`src/rtl/pulse_det_pkg.sv`:
```
// Shared types and constants for the AXI-Stream pulse detector.
package pulse_det_pkg;
  typedef enum logic [1:0] {
    ST_IDLE     = 2'd0,
    ST_ACTIVE   = 2'd1,
    ST_WAIT_LOW = 2'd2
  } state_t;

  localparam int RES_W  = 16;
  localparam int DROP_W = 16;
endpackage

```
`src/rtl/pulse_det_result_reg.sv`:
```
// Single-entry result holding register with valid/ready handshake and a
// saturating counter of results lost while the entry was still occupied.
module pulse_det_result_reg
  import pulse_det_pkg::*;
#(
  parameter int DATA_WIDTH = 16,
  parameter int TS_WIDTH   = 32
) (
  input  logic                         aclk,
  input  logic                         aresetn,
  input  logic                         i_load,
  input  logic [RES_W-1:0]             i_width,
  input  logic signed [DATA_WIDTH-1:0] i_peak,
  input  logic [TS_WIDTH-1:0]          i_ts,
  input  logic [TS_WIDTH-1:0]          i_period,
  input  logic                         i_timeout,
  input  logic                         i_ready,
  output logic                         o_valid,
  output logic [RES_W-1:0]             o_width,
  output logic signed [DATA_WIDTH-1:0] o_peak,
  output logic [TS_WIDTH-1:0]          o_ts,
  output logic [TS_WIDTH-1:0]          o_period,
  output logic                         o_timeout,
  output logic [DROP_W-1:0]            o_drop_cnt
);

  function automatic logic [DROP_W-1:0] sat_inc(input logic [DROP_W-1:0] v);
    return (&v) ? v : v + 1'b1;
  endfunction

  logic                         r_valid;
  logic [RES_W-1:0]             r_width;
  logic signed [DATA_WIDTH-1:0] r_peak;
  logic [TS_WIDTH-1:0]          r_ts;
  logic [TS_WIDTH-1:0]          r_period;
  logic                         r_timeout;
  logic [DROP_W-1:0]            r_drop_cnt;
  logic                         w_busy;

  // A consumer taking the old entry this cycle frees the slot for the new one.
  assign w_busy = r_valid && !i_ready;

  always_ff @(posedge aclk or negedge aresetn) begin
    if (!aresetn) begin
      r_valid    <= 1'b0;
      r_width    <= '0;
      r_peak     <= '0;
      r_ts       <= '0;
      r_period   <= '0;
      r_timeout  <= 1'b0;
      r_drop_cnt <= '0;
    end else if (i_load && !w_busy) begin
      r_valid   <= 1'b1;
      r_width   <= i_width;
      r_peak    <= i_peak;
      r_ts      <= i_ts;
      r_period  <= i_period;
      r_timeout <= i_timeout;
    end else if (i_load) begin
      r_drop_cnt <= sat_inc(r_drop_cnt);
    end else if (i_ready) begin
      r_valid <= 1'b0;
    end
  end

  assign o_valid    = r_valid;
  assign o_width    = r_width;
  assign o_peak     = r_peak;
  assign o_ts       = r_ts;
  assign o_period   = r_period;
  assign o_timeout  = r_timeout;
  assign o_drop_cnt = r_drop_cnt;

endmodule

```
`src/rtl/axis_pulse_detect.sv`:
```
// Hysteresis pulse detector on a signed ADC stream: reports width, peak,
// rise timestamp and period. Define PULSE_DET_TIMEOUT_EN for MAX_WIDTH timeout.
module axis_pulse_detect
  import pulse_det_pkg::*;
#(
  parameter int DATA_WIDTH = 16,
  parameter int THRESH_HI  = 16000,
  parameter int THRESH_LO  = 8000,
  parameter int MIN_WIDTH  = 4,
  parameter int MAX_WIDTH  = 1024,
  parameter int TS_WIDTH   = 32
) (
  input  logic                         aclk,
  input  logic                         aresetn,
  input  logic signed [DATA_WIDTH-1:0] s_axis_tdata,
  input  logic                         s_axis_tvalid,
  output logic                         s_axis_tready,
  output logic                         res_valid,
  input  logic                         res_ready,
  output logic [RES_W-1:0]             res_width,
  output logic signed [DATA_WIDTH-1:0] res_peak,
  output logic [TS_WIDTH-1:0]          res_ts,
  output logic [TS_WIDTH-1:0]          res_period,
  output logic                         res_timeout,
  output logic [DROP_W-1:0]            drop_cnt
);

  localparam logic signed [DATA_WIDTH-1:0] C_HI  = DATA_WIDTH'(THRESH_HI);
  localparam logic signed [DATA_WIDTH-1:0] C_LO  = DATA_WIDTH'(THRESH_LO);
  localparam logic [RES_W-1:0]             C_MIN = RES_W'(MIN_WIDTH);
`ifdef PULSE_DET_TIMEOUT_EN
  localparam logic [RES_W-1:0]             C_MAX = RES_W'(MAX_WIDTH);
`endif

  function automatic logic [RES_W-1:0] sat_inc(input logic [RES_W-1:0] v);
    return (&v) ? v : v + 1'b1;
  endfunction

  logic                         r_tready;
  logic [TS_WIDTH-1:0]          r_ts;
  state_t                       r_state;
  logic                         r_first;
  logic [RES_W-1:0]             r_width;
  logic signed [DATA_WIDTH-1:0] r_peak;
  logic [TS_WIDTH-1:0]          r_rise_ts;
  logic [TS_WIDTH-1:0]          r_last_ts;

  logic                         w_acc;
  logic                         w_ge_hi;
  logic                         w_ge_lo;
  logic [RES_W-1:0]             w_width_inc;
  logic signed [DATA_WIDTH-1:0] w_peak_max;
  state_t                       w_nstate;
  logic                         w_issue;
  logic [RES_W-1:0]             w_res_width;
  logic signed [DATA_WIDTH-1:0] w_res_peak;
  logic                         w_res_to;
  logic [TS_WIDTH-1:0]          w_period;

  assign w_acc       = s_axis_tvalid && r_tready;
  assign w_ge_hi     = s_axis_tdata >= C_HI;
  assign w_ge_lo     = s_axis_tdata >= C_LO;
  assign w_width_inc = sat_inc(r_width);
  assign w_peak_max  = (s_axis_tdata > r_peak) ? s_axis_tdata : r_peak;
  assign w_period    = r_first ? '0 : r_rise_ts - r_last_ts;

  always_comb begin
    w_nstate    = r_state;
    w_issue     = 1'b0;
    w_res_width = r_width;
    w_res_peak  = r_peak;
    w_res_to    = 1'b0;
    case (r_state)
      ST_IDLE: if (w_acc && w_ge_hi) w_nstate = ST_IDLE == ST_IDLE ? ST_ACTIVE : ST_IDLE;
      ST_ACTIVE: begin
        // The falling sample itself is not part of the pulse.
        if (w_acc && !w_ge_lo) begin
          w_nstate = ST_IDLE;
          w_issue  = (r_width >= C_MIN);
        end
`ifdef PULSE_DET_TIMEOUT_EN
        else if (w_acc && (w_width_inc == C_MAX)) begin
          w_nstate    = ST_WAIT_LOW;
          w_issue     = 1'b1;
          w_res_width = w_width_inc;
          w_res_peak  = w_peak_max;
          w_res_to    = 1'b1;
        end
`endif
      end
`ifdef PULSE_DET_TIMEOUT_EN
      ST_WAIT_LOW: if (w_acc && !w_ge_lo) w_nstate = ST_IDLE;
`endif
      default: w_nstate = ST_IDLE;
    endcase
  end

  // Control: handshake, timestamp, FSM, first-pulse flag
  always_ff @(posedge aclk or negedge aresetn) begin
    if (!aresetn) begin
      r_tready <= 1'b0;
      r_ts     <= '0;
      r_state  <= ST_IDLE;
      r_first  <= 1'b1;
    end else begin
      r_tready <= 1'b1;
      r_state  <= w_nstate;
      if (w_acc) r_ts <= r_ts + 1'b1;
      if (w_issue) r_first <= 1'b0;
    end
  end

  // Datapath: pulse accumulation, no reset needed (loaded on every rise)
  always_ff @(posedge aclk) begin
    if (w_acc && (r_state == ST_IDLE) && w_ge_hi) begin
      r_rise_ts <= r_ts;
      r_width   <= RES_W'(1);
      r_peak    <= s_axis_tdata;
    end else if (w_acc && (r_state == ST_ACTIVE) && w_ge_lo) begin
      r_width <= w_width_inc;
      r_peak  <= w_peak_max;
    end
    if (w_issue) r_last_ts <= r_rise_ts;
  end

  assign s_axis_tready = r_tready;

  pulse_det_result_reg #(
    .DATA_WIDTH (DATA_WIDTH),
    .TS_WIDTH   (TS_WIDTH)
  ) u_result (
    .aclk       (aclk),
    .aresetn    (aresetn),
    .i_load     (w_issue),
    .i_width    (w_res_width),
    .i_peak     (w_res_peak),
    .i_ts       (r_rise_ts),
    .i_period   (w_period),
    .i_timeout  (w_res_to),
    .i_ready    (res_ready),
    .o_valid    (res_valid),
    .o_width    (res_width),
    .o_peak     (res_peak),
    .o_ts       (res_ts),
    .o_period   (res_period),
    .o_timeout  (res_timeout),
    .o_drop_cnt (drop_cnt)
  );

endmodule

```
`config.mk`:
```
export PLATFORM = asap7
export DESIGN_NAME = axis_pulse_detect
export DESIGN_NICKNAME = d
export VERILOG_FILES = /design/src/rtl/pulse_det_pkg.sv /design/src/rtl/pulse_det_result_reg.sv /design/src/rtl/axis_pulse_detect.sv
export SDC_FILE = /design/constraint.sdc
export NUM_CORES = 1
export LEC_CHECK = 0
export ABC_AREA = 1
export BUFFER_PORTS_ARGS = -buffer_cell BUFx2_ASAP7_75t_R
export CORE_MARGIN = 2
export CORE_UTILIZATION = 30
export CORNER = TC
export CTS_CLUSTER_DIAMETER = 15
export DETAILED_ROUTE_END_ITERATION = 8
export PLACE_DENSITY_LB_ADDON = 0.15
export SLEW_MARGIN = 20
export SYNTH_ARGS = -nofsm -noshare
export SYNTH_HDL_FRONTEND = slang
export SYNTH_SLANG_ARGS = --single-unit
```
`constraint.sdc`:
```
# times in ps, capacitances in fF
create_clock -name aclk -period 320 [get_ports aclk]
set_input_delay 32 -clock aclk [delete_from_list [all_inputs] [get_ports aclk]]
set_output_delay 32 -clock aclk [all_outputs]
set_load 2 [all_outputs]
```
==> results of run 1 <==
==> state kept, by name, indices dropped and copies added (netlist names) <==
| signal | count |
|---|---|
| s_axis_tready | 1 |
| r_width | 16 |
| u_result.o_width | 16 |
| r_peak | 16 |
| u_result.o_ts | 32 |
| r_rise_ts | 32 |
| r_first | 1 |
| r_last_ts | 32 |
| r_state | 1 |
| r_ts | 32 |
| u_result.o_period | 32 |
| u_result.o_drop_cnt | 16 |
| u_result.o_peak | 16 |
| u_result.o_valid | 1 |
==> worst register-to-register path, delay by kind of cell (launching register included) <==
kind | cells | stage delay [ps]
simple gates | 6 | 173
buf+inv | 2 | 54
compound gates | 1 | 18
flops | 1 | 55
==> routing by layer <==
metal	part of all wire [%]	track usage, %	wire (um)
M2	45	15.0	2130
M3	47	11.9	2230
M4	5.5	1.52	263
M5	3.2	1.27	151
M6	0	0	0
M7	0	0	0
==> layout by cell type (no fill, tap or decap), types with 35 or more instances in the layout <==
cell type and count:
AND2x2 61, AO21x1 156, AOI21x1 75, BUFx2 176, BUFx3 96, DFFASRHQNx1 148
DFFHQNx1 96, INVx1 296, NAND2x1 138, NOR2x1 224, OA21x2 35, OAI21x1 111
TIEHIx1 149, XOR2x2 58
==> area by class of cell <==
| class | count | share of cell area (%) |
|---|---|---|
| clock inverter | 4 | 0.128 |
| tie | 150 | 2.62 |
| inverter | 305 | 5.43 |
| multi-input combinational | 1025 | 42.9 |
| clock buffer | 25 | 2.64 |
| timing repair buffer | 291 | 9.83 |
| tap | 243 | 2.83 |
| sequential | 244 | 33.6 |
==> where the power goes <==
group | leakage, nW | internal (W) | switching, W | total, W
Sequential | 47.0 | 0.00144 | 0.000235 | 0.00168
Clock | 10.6 | 0.000438 | 0.000345 | 0.000783
Combinational | 136 | 0.00141 | 0.00181 | 0.00322
Total | 194 | 0.00329 | 0.00239 | 0.00569
==> per-stage QoR <==
step                instances  hold slack, ps  setup WS [ps]
finish                   2287            5.16          0.898
global route             2287            1.89          -11.4
CTS                      2272           0.511           2.93
detailed placement       2201            54.7          -16.3
global placement         2201            53.9          -9.43
floorplan                1788            5.33          -6.70
==> worst min-delay path by stage <==
stage                           startpoint                  to  slack, ps  depth (start not counted)
after floorplan                    aresetn             r_first          5                          0
after global placement             aresetn  u_result.o_peak[3]         54                          1
after detailed placement           aresetn  u_result.o_peak[3]         55                          1
after CTS                  s_axis_tdata[5]           r_peak[5]        0.5                          5
after global routing      s_axis_tdata[15]          r_state[0]          2                          4
final                      s_axis_tdata[5]           r_peak[5]          5                          5
==> timing repair <==
action | in CTS | in global routing
pin swaps | 1 | 15
hold endpoints to repair | 56 | 0
cloned | 0 | 1
hold buffers | 41 | 0
endpoints found under the setup margin | 3 | 76
setup buffers | 1 | 14
resized for setup | 2 | 28
==> kinds of logic after synthesis <==
logic type	after synthesis	share of synthesized area, %
buf+inv	369	8.85
xor+xnor	88	6.74
fa+ha+maj	4	0.286
compound gates	391	19.5
simple gates	542	24.4
other cells	2	0.0418
flops	244	40.2
==> summary.md, run 1 <==
| Metric | Value |
|---|---|
| TritonCTS clock tree | built |
| Port buffer count | 133 |
| Cells after synthesis | 1640 |
| Worst Reg-to-Reg Cells | 9 |
| Post-DP Area | 238 um2 |
| Final worst-path cycle share | between 90 and 100% |
| Die Span X | between 30 and 40 um |
| H-tree depth | 1 |
| Routed WL per cell | 2.09 um |
| Register area share after synthesis | 40.2% |
| DP HPWL | ~3800 um |
| GP Congestion | 0.538 |
| Buf/Inv on CP | 2 |
| Pwr per Cell Area | roughly 23000 nW/um2 |
| Final Util | 36.3% |
| Ys async rst share | just over 60% |
| Root buf cell | BUFx8 |
| Router iterations before antenna repair | 4 |
| Setup-failing EPs final | 0 |
| Fin. Hold Viols | 0 |
| CTS Buf Count | 17 |
| Syn-to-layout area delta | 19.6% |
| Hold Path Class | in2reg |
| Largest cells by area after synthesis | DFFASRHQNx1, DFFHQNx1, NOR2x1 |
| Family with the most delay on the worst path | simple AND/OR/NAND/NOR gates |
| Clk sinks | 244 |
| Crit path cell chain | AND4x1 > AND3x1 > NAND3x1 > NAND2x2 > NOR2x2 > BUFx3 > BUFx12f > NOR2x2 > AO21x1 |
| Largest area contributor in the netlist | DFFASRHQNx1 |
| Outcome | completed |
| Synth Register Bits | 244 |
| Top-count cell post-synth | INVx1 |
| Largest net degree at the start of global routing | 60 |
| Average vias per placed instance | 6.17 |
| Critical Path AT | just under 400 ps |
| Diodes inserted | 0 |
| Reg2reg end | u_result.o_peak[1] |
| Relative slew slack | approximately 50% |
| RSZ-0062 raised after global routing | yes |
| Syn Area/Cell | about 0.13 um2 |
| Post-synth top area share | a little over a quarter |
| Post-Route WL | between 4000 and 5000 um |
| DRT antenna net count | 0 |
| Critical path's slowest cell | DFFHQNx1 |
| GRT Total Usage | 6.10% |
| Endpoint class of the critical path | flip-flop |
| Crit path kind | reg2reg |
| Required @ worst endpoint | a little under 400 ps |
| Final Critical Period | ~320 ps |
| First-pass GRT wire length | around 7300 um |
| IO Count | around 140 |
| Final #Nets | slightly above 2000 |
| DRC Markers | 0 |
| Post-synthesis cell area | between 200 and 250 um2 |
| Largest stage delay on the critical path | 55 ps |
| Std cell rows | 97 |
| Final clock skew | 8.94 ps |
| Yosys cell types | 39 |
| Setup Total Neg Slack | 0 ps |
| Fraction of layout cells with a size suffix above 1 | 26.6% |
| Fin. max-slew vios | 0 |
| RR Startpoint | r_width[6] |
| Instance count on the critical path | 9 |
| Power, Total | 0.00569 W |
| Max-capacitance violation count | 0 |
| Die Ht | about 30 um |
| Worst-Skew Late Latency | around 88 ps |
| Initial Utilization | 30.3% |
| Number of global-route vias before repair | 13100 |
| GR Overflow Total | 0 |
| Fmax | 3.13 GHz |
| Commonest cells post-synth | INVx1, NOR2x1, AO21x1 |
| Deepest clock path buffer count | 3 |
| Max IR drop VDD | 0.00651 V |
| Worst Max-Slew Pin Slew | around 160 ps |
| Detailed-route via count | roughly 14000 |
| Leakage | roughly 190 nW |
| Die area | approximately 900 um2 |
| Footprint of the multi-input gates | 108 um2 |
| Crit Path Max Fanout | 29 |
| Sequential Area | ~84 um2 |
| Worst Setup EP | u_result.o_peak[1] |
| Final Cell Area | 250 um2 |
| Primary FF master, synth | DFFASRHQNx1 |
| Clk slew on worst S/H paths | between 15 and 20 ps |
| Register-to-register setup slack | 0.9 ps |
| CP Launch Type | flip-flop |
| CP startpoint | r_width[6] |
| Iter 0 DRT Violations | around 250 |
| Core box area | approximately 690 um2 |
| Synth warn | 1 |
| Crit path top cell by count | NOR2x2 |
| Fillers | about 3400 |
(Power assumes the default switching activity.)
==> run 2: changes to the inputs <==
--- a/config.mk
+++ b/config.mk
@@ -5,14 +5,13 @@
 export SDC_FILE = /design/constraint.sdc
 export NUM_CORES = 1
 export LEC_CHECK = 0
-export ABC_AREA = 1
 export BUFFER_PORTS_ARGS = -buffer_cell BUFx2_ASAP7_75t_R
 export CORE_MARGIN = 2
 export CORE_UTILIZATION = 30
 export CORNER = TC
 export CTS_CLUSTER_DIAMETER = 15
 export DETAILED_ROUTE_END_ITERATION = 8
-export PLACE_DENSITY_LB_ADDON = 0.15
+export PLACE_DENSITY = 0.61
 export SLEW_MARGIN = 20
 export SYNTH_ARGS = -nofsm -noshare
 export SYNTH_HDL_FRONTEND = slang
==> summary.md, run 2 <==
| Metric | Value |
|---|---|
| Setup Total Neg Slack | -1482 ps (-1482 ps) |
| Simple-Gate Fraction of Synth Area | 19.6% (-4.8 points) |
| CP Launch Type | flip-flop |
| Post-synthesis cell area | 185 um2 (-11%) |
| Setup WS pre-CTS | -90.1 ps (-73.7 ps) |
| Cells after synthesis | 1298 (-21%) |
| Most frequent cells in the layout | BUFx3, BUFx2, INVx1 |
| Primary FF master, synth | DFFASRHQNx1 |
| Synth Register Bits | 244 (unchanged) |
| First-pass GRT wire length | 6590 um (-10%) |
| Largest stage delay on the critical path | 61 ps (+6 ps) |
| Synth warn | 1 (unchanged) |
| Area share of fa/ha/maj cells after synthesis | 1.17% (+0.89 points) |
| Ys async rst share | 60.7% (unchanged) |
| Outcome | finished with violations |
| Register-to-register setup slack | -95 ps (-96 ps) |
| Deepest clock path buffer count | 3 (unchanged) |
| Fmax | 2.41 GHz (-23%) |
| DRT antenna net count | 0 (unchanged) |
| Final clock skew | 8.98 ps (+0.0411 ps) |
| Commonest cells post-synth | INVx1, DFFASRHQNx1, NAND2x1 |
| Die Ht | 28.9 um (-5.1%) |
| Clk sinks | 244 (unchanged) |
| Clk slew on worst S/H paths | 19 ps (+4 ps) |
| DP HPWL | 3290 um (-13%) |
| CTS Buf Count | 17 (unchanged) |
| Required @ worst endpoint | 384 ps (-2 ps) |
| Pwr per Cell Area | 24100 nW/um2 (+6.3%) |
| Fin. max-slew vios | 0 (unchanged) |
| Port buffer count | 133 (unchanged) |
| GRT Total Usage | 6.01% (-0.085 points) |
| Crit path kind | reg2reg |
| Crit path top cell by count | OR4x1 |
| M4 routed WL | 334 um (+27%) |
| Final worst slack | -94.7 ps (-95.6 ps) |
| Post-Route WL | 4490 um (-6.1%) |
| Diodes inserted | 0 (unchanged) |
| IO Count | 135 (unchanged) |
| Setup-failing EPs final | 57 (+57) |
| TritonCTS clock tree | built |
| Worst Max-Slew Pin Slew | 181 ps (+21.3 ps) |
| GR Overflow Total | 0 (unchanged) |
| DRC Markers | 0 (unchanged) |
| Main combinational cell family by area after synthesis | simple AND/OR/NAND/NOR gates |
| Root buf cell | BUFx8 |
| Yosys cell types | 36 (-7.7%) |
| Critical path's slowest cell | DFFASRHQNx1 |
| RSZ-0062 raised after global routing | yes |
| Cells after DPL | 1966 (-11%) |
| Number of global-route vias before repair | 12600 (-3.8%) |
| Final non-filler cell total | 2093 (-8.5%) |
| Critical Path AT | 479 ps (+93 ps) |
| Endpoint class of the critical path | flip-flop |
| Iter 0 DRT Violations | 259 (+4.0%) |
| Fin. Hold Viols | 0 (unchanged) |
| Std cell rows | 91 (-6.2%) |
| H-tree depth | 1 (unchanged) |
| Average vias per placed instance | 6.59 (+6.8%) |
| Hold Path Class | in2reg |
| Max IR drop VDD | 0.00657 V (+0.92%) |
| M2 WL | 1760 um (-18%) |
| Die Span X | 28.9 um (-5.1%) |
| Routed wl M3 | 2270 um (+1.8%) |
| Crit Path Max Fanout | 4 (-86%) |
| Top-count cell post-synth | INVx1 |
| Routed WL per cell | 2.14 um (+2.6%) |
| Largest net degree at the start of global routing | 42 (-30%) |
| Leakage | 218 nW (+13%) |
| Relative slew slack | 43.5% (-6.6 points) |
| Crit path cell chain | OR4x1 > OR3x1 > OR4x1 > OR5x1 > OR5x1 > OR3x1 > OR4x1 > XOR2x2 |
| Core box area | 609 um2 (-12%) |
| Failing checks | setup timing |
| Router iterations before antenna repair | 4 (unchanged) |
| Final Critical Period | 415 ps (+95.6 ps) |
| Initial Utilization | 30.4% (+0.11 points) |
| GP Congestion | 0.543 (+1.0%) |
| Final worst-path cycle share | 130% (+30 points) |
| Max-capacitance violation count | 0 (unchanged) |
| Commonest non-fill, non-tap cell in the layout | BUFx3 |
| Largest area contributor in the netlist | DFFASRHQNx1 |
| Final Util | 40.8% (+4.5 points) |
| Post-synth top area share | 30.3% (+3.5 points) |
| Detailed-route via count | 13800 (-2.2%) |
| Die area | 833 um2 (-10%) |
| Compound-Gate Fraction of Synth Area | 19.1% (-0.40 points) |
| Syn-to-layout area delta | 33.9% |
| Syn Area/Cell | 0.143 um2 (+12%) |
| Worst-Skew Late Latency | 87 ps (about the same) |
| XOR/XNOR share of the synthesized area | 9.00% (+2.3 points) |
| Register area share after synthesis | 45.4% (+5.2 points) |
| Fraction of layout cells with a size suffix above 1 | 49.6% (+23 points) |
| Final #Nets | 1922 (-6.5%) |
| Largest cells by area after synthesis | DFFASRHQNx1, DFFHQNx1, OA21x2 |
[run 2: final timing paths]
check,start,endpoint,cells past startpoint
max,r_ts[3],r_ts[31],8
min,s_axis_tdata[1],r_peak[1],4
max reg2reg,r_ts[3],r_ts[31],8
min reg2reg,r_last_ts[31],r_last_ts[31],1
max in group asynchronous,aresetn,u_result.o_period[18],5
min in group asynchronous,aresetn,r_first,5
[run 2: what timing repair did]
action	in CTS	in global routing
setup buffers	30	30
pin swaps	61	72
setup endpoints to repair	81	155
cloned	1	15
hold endpoints to repair	57	0
resized for setup	27	102
hold buffers	31	0
[run 2: layout make-up]
cell class                 instances  area (um2)
tie                              150        6.56
inverter                         165        7.32
clock inverter                     5       0.948
fill                            2878         361
tap                              182        5.31
multi-input combinational        843        93.0
clock buffer                      24        6.44
timing repair buffer             480        44.5
sequential                       244        84.1
[run 2: stage by stage]
| step | power (W) | instance area [um2] | hold slack [ps] |
|---|---|---|---|
| after floorplan | 0.00400 | 193 | 5.33 |
| after global placement | 0.00503 | 227 | 54.3 |
| after detailed placement | 0.00506 | 227 | 56.0 |
| after CTS | 0.00591 | 240 | 0.586 |
| after global routing | 0.00621 | 248 | 0.983 |
| final | 0.00599 | 248 | 4.87 |
[run 2: critical path, delay by kind of cell (launching register included)]
family | cells | cell delay [ps]
xor+xnor | 1 | 34
simple gates | 7 | 299
flops | 1 | 61
[run 2: cells by family after synthesis]
logic type	after synthesis
buffers and inverters	211
AND/OR/NAND/NOR	401
adder cells (fa/ha/maj)	16
AO/OA/AOI/OAI	320
flip-flops	244
XOR/XNOR	104
other	2
[run 2: power breakdown]
part | total, W | leakage, nW | internal, W | switching, W
Clock | 0.000782 | 10.6 | 0.000434 | 0.000349
Combinational | 0.00348 | 160 | 0.00196 | 0.00151
Sequential | 0.00173 | 48.1 | 0.00147 | 0.000260
[run 2: routing by layer]
layer / GRT usage [%] / share of wire (%) / up-vias
M1: - / - / 5367
M2: 13.7 / 39 / 7739
M3: 12.7 / 51 / 582
M4: 1.47 / 7.4 / 101
M5: 1.21 / 2.8 / 0
M6: 0 / 0 / 0
M7: 0 / 0 / -
==> run 3: changes to the inputs <==
--- a/config.mk
+++ b/config.mk
@@ -6,7 +6,6 @@
 export NUM_CORES = 1
 export LEC_CHECK = 0
 export BUFFER_PORTS_ARGS = -buffer_cell BUFx2_ASAP7_75t_R
-export CORE_MARGIN = 2
 export CORE_UTILIZATION = 30
 export CORNER = TC
 export CTS_CLUSTER_DIAMETER = 15
==> constraint.sdc (replaced) <==
# times in ps, capacitances in fF
create_clock -name aclk -period 336 [get_ports aclk]
set_input_delay 33.6 -clock aclk [delete_from_list [all_inputs] [get_ports aclk]]
set_output_delay 33.6 -clock aclk [all_outputs]
set_load 2 [all_outputs]
==> summary.md, run 3 (synthesis results as in run 2) <==
| Metric | Value |
|---|---|
| Max IR drop VDD | 0.00569 V (-13%) |
| Endpoint class of the critical path | flip-flop |
| Worst Max-Slew Pin Slew | 205 ps (+24.7 ps) |
| DRC Markers | 0 (unchanged) |
| Max-capacitance violation count | 0 (unchanged) |
| M2 WL | 1680 um (-4.4%) |
| Syn-to-layout area delta | 26.2% |
| Detailed-route via count | 13100 (-5.2%) |
| Pwr per Cell Area | 23000 nW/um2 (-4.9%) |
| Die area | 721 um2 (-13%) |
| Hold Path Class | in2reg |
| Register-to-register setup slack | -70 ps (+24 ps) |
| GR Overflow Total | 0 (unchanged) |
| Cell Int Power | 0.00346 W (-11%) |
| GP Congestion | 0.549 (+0.98%) |
| DRT antenna net count | 0 (unchanged) |
| Largest stage delay on the critical path | 62 ps (about the same) |
| Fmax | 2.46 GHz (+2.1%) |
| GRT Max-Usage Layer | M2 |
| Crit path kind | reg2reg |
| Clk slew on worst S/H paths | 19 ps (about the same) |
| Crit Path Max Fanout | 4 (unchanged) |
| Power, Total | 0.00537 W (-10%) |
| Iter 0 DRT Violations | 258 (-0.39%) |
| Worst Setup EP | r_ts[31] |
| Worst-Skew Late Latency | 87 ps (about the same) |
| Final worst slack | -70.3 ps (+24.4 ps) |
| RR Startpoint | r_ts[2] |
| Std cell rows | 91 (unchanged) |
| Routed WL per cell | 2.04 um (-5.0%) |
| Average vias per placed instance | 6.57 (-0.25%) |
| Final #Nets | 1818 (-5.4%) |
| Die Ht | 26.9 um (-6.9%) |
| Buf/Inv on CP | 0 (unchanged) |
| M4 routed WL | 250 um (-25%) |
| Worst Reg-to-Reg Cells | 8 (unchanged) |
| Clk sinks | 244 (unchanged) |
| Commonest non-fill, non-tap cell in the layout | BUFx3 |
| Deepest clock path buffer count | 3 (unchanged) |
| Fillers | 2915 (+1.3%) |
| Post-Route WL | 4050 um (-9.7%) |
| Clock share of power | 14.1% (+1.0 points) |
| TritonCTS clock tree | built |
| Family with the most delay on the worst path | simple AND/OR/NAND/NOR gates |
| Setup-failing EPs final | 29 (-49%) |
| Crit path cell chain | OR4x1 > OR3x1 > OR4x1 > OR5x1 > OR5x1 > OR3x1 > OR4x1 > XOR2x2 |
| Most frequent cells in the layout | BUFx3, BUFx2, INVx1 |
| Number of global-route vias before repair | 12200 (-2.7%) |
| Core box area | 609 um2 (unchanged) |
| Reg power frac | 30.8% (+1.9 points) |
| Psw | 0.00192 W (-9.6%) |
| Critical Path AT | 475 ps (-4 ps) |
| Required @ worst endpoint | 404 ps (+20 ps) |
| Diodes inserted | 0 (unchanged) |
| M3 Usage GRT | 13.6% (+0.91 points) |
| Final Critical Period | 406 ps (-8.35 ps) |
| Comb power frac | 55.1% (-2.9 points) |
| Final Util | 38.4% (-2.3 points) |
| Port buffer count | 133 (unchanged) |
| Critical path's slowest cell | DFFASRHQNx1 |
| Setup WS pre-CTS | -75.1 ps (+15.0 ps) |
| Router iterations before antenna repair | 4 (unchanged) |
| Footprint of the multi-input gates | 91.4 um2 (-1.8%) |
| Relative slew slack | 35.8% (-7.7 points) |
| Outcome | finished with violations |
| Failing checks | setup timing |
| CP startpoint | r_ts[2] |
| DP HPWL | 3030 um (-8.1%) |
| GRT Total Usage | 6.56% (+0.55 points) |
| Root buf cell | BUFx8 |
| M4 layer usage reported by global route | 1.40% (-0.074 points) |
| Initial Utilization | 30.4% (unchanged) |
| Hold depth | 4 (unchanged) |
| Min-delay src | s_axis_tdata[6] |
| Final hold slack | 5.51 ps (+0.635 ps) |
| H-tree depth | 1 (unchanged) |
| CTS Buf Count | 17 (unchanged) |
| Crit path top cell by count | OR4x1 |
| M2 usage | 15.4% (+1.7 points) |
| Largest net degree at the start of global routing | 41 (-2.4%) |
| Final worst-path cycle share | 121% (-8.7 points) |
| Routed wl M3 | 2000 um (-12%) |
| Fraction of layout cells with a size suffix above 1 | 45.0% (-4.6 points) |
| Fin. max-slew vios | 0 (unchanged) |
| Fin. Hold Viols | 0 (unchanged) |
| Final clock skew | 8.59 ps (-0.387 ps) |
| IO Count | 135 (unchanged) |
| CP Launch Type | flip-flop |
| Net Sw Frac | 35.7% (+0.28 points) |
| RSZ-0062 raised after global routing | yes |
| First-pass GRT wire length | 6280 um (-4.7%) |
| Leakage | 191 nW (-12%) |
| Die Span X | 26.9 um (-6.9%) |
| Reg2reg end | r_ts[31] |
| Instance count on the critical path | 8 (unchanged) |
| Sequential Area | 84.1 um2 (unchanged) |
[run 3: cell types whose count changed in the layout (fill, tap and decap cells not counted), sizes merged]
cell	previous run	this run
CKINVDC	2	1
BUF	504	403
AND2	76	75
[run 3: worst reg2reg max path, stage delays in order (launching register included)]
cell and delay [ps]:
DFFASRHQNx1 62, OR4x1 44, OR3x1 34, OR4x1 38, OR5x1 48, OR5x1 52, OR3x1 39, OR4x1 38
XOR2x2 34
[run 3: area by class of cell]
cell class | instances | share of cell area, %
inverter | 165 | 3.12
clock inverter | 4 | 0.305
timing repair buffer | 377 | 13.7
multi-input combinational | 842 | 39.1
tap | 182 | 2.27
clock buffer | 26 | 2.85
sequential | 244 | 35.9
tie | 150 | 2.80
[run 3: through the flow]
step,cell area [um2],std cells,TNS [ps]
after floorplan,192,1446,-1296
after global placement,220,1886,-727
after detailed placement,220,1886,-794
after CTS,231,1960,-839
after global routing,234,1990,-1195
final,234,1990,-832
[run 3: power groups by stage]
stage          logic (W)  clock network (W)  registers (W)
2_1_floorplan    0.00211                  0        0.00170
6_report         0.00296           0.000756        0.00165
3_5_place_dp     0.00289                  0        0.00168
3_3_place_gp     0.00287                  0        0.00168
4_1_cts          0.00293           0.000767        0.00166
5_1_grt          0.00311           0.000794        0.00168
[run 3: routing by layer]
metal | vias up | part of all wire, %
M7 | - | 0
M6 | 0 | 0
M5 | 0 | 3.0
M4 | 111 | 6.2
M3 | 474 | 49
M2 | 7334 | 41
M1 | 5159 | -
[run 3: worst min-delay path by stage]
stage / endpoint / slack (ps)
5_1_grt: r_peak[12] / 1
2_1_floorplan: r_first / 7
6_report: r_peak[6] / 6
3_3_place_gp: r_last_ts[31] / 55
4_1_cts: r_peak[0] / 1
3_5_place_dp: r_last_ts[31] / 55
[run 3: repair_timing]
item,4_1_cts,5_1_grt
gates cloned,0,4
endpoints found under the hold margin,58,2
resized for setup,14,14
pin swaps,35,33
setup buffers,6,28
setup endpoints to repair,51,79
hold buffers,38,2
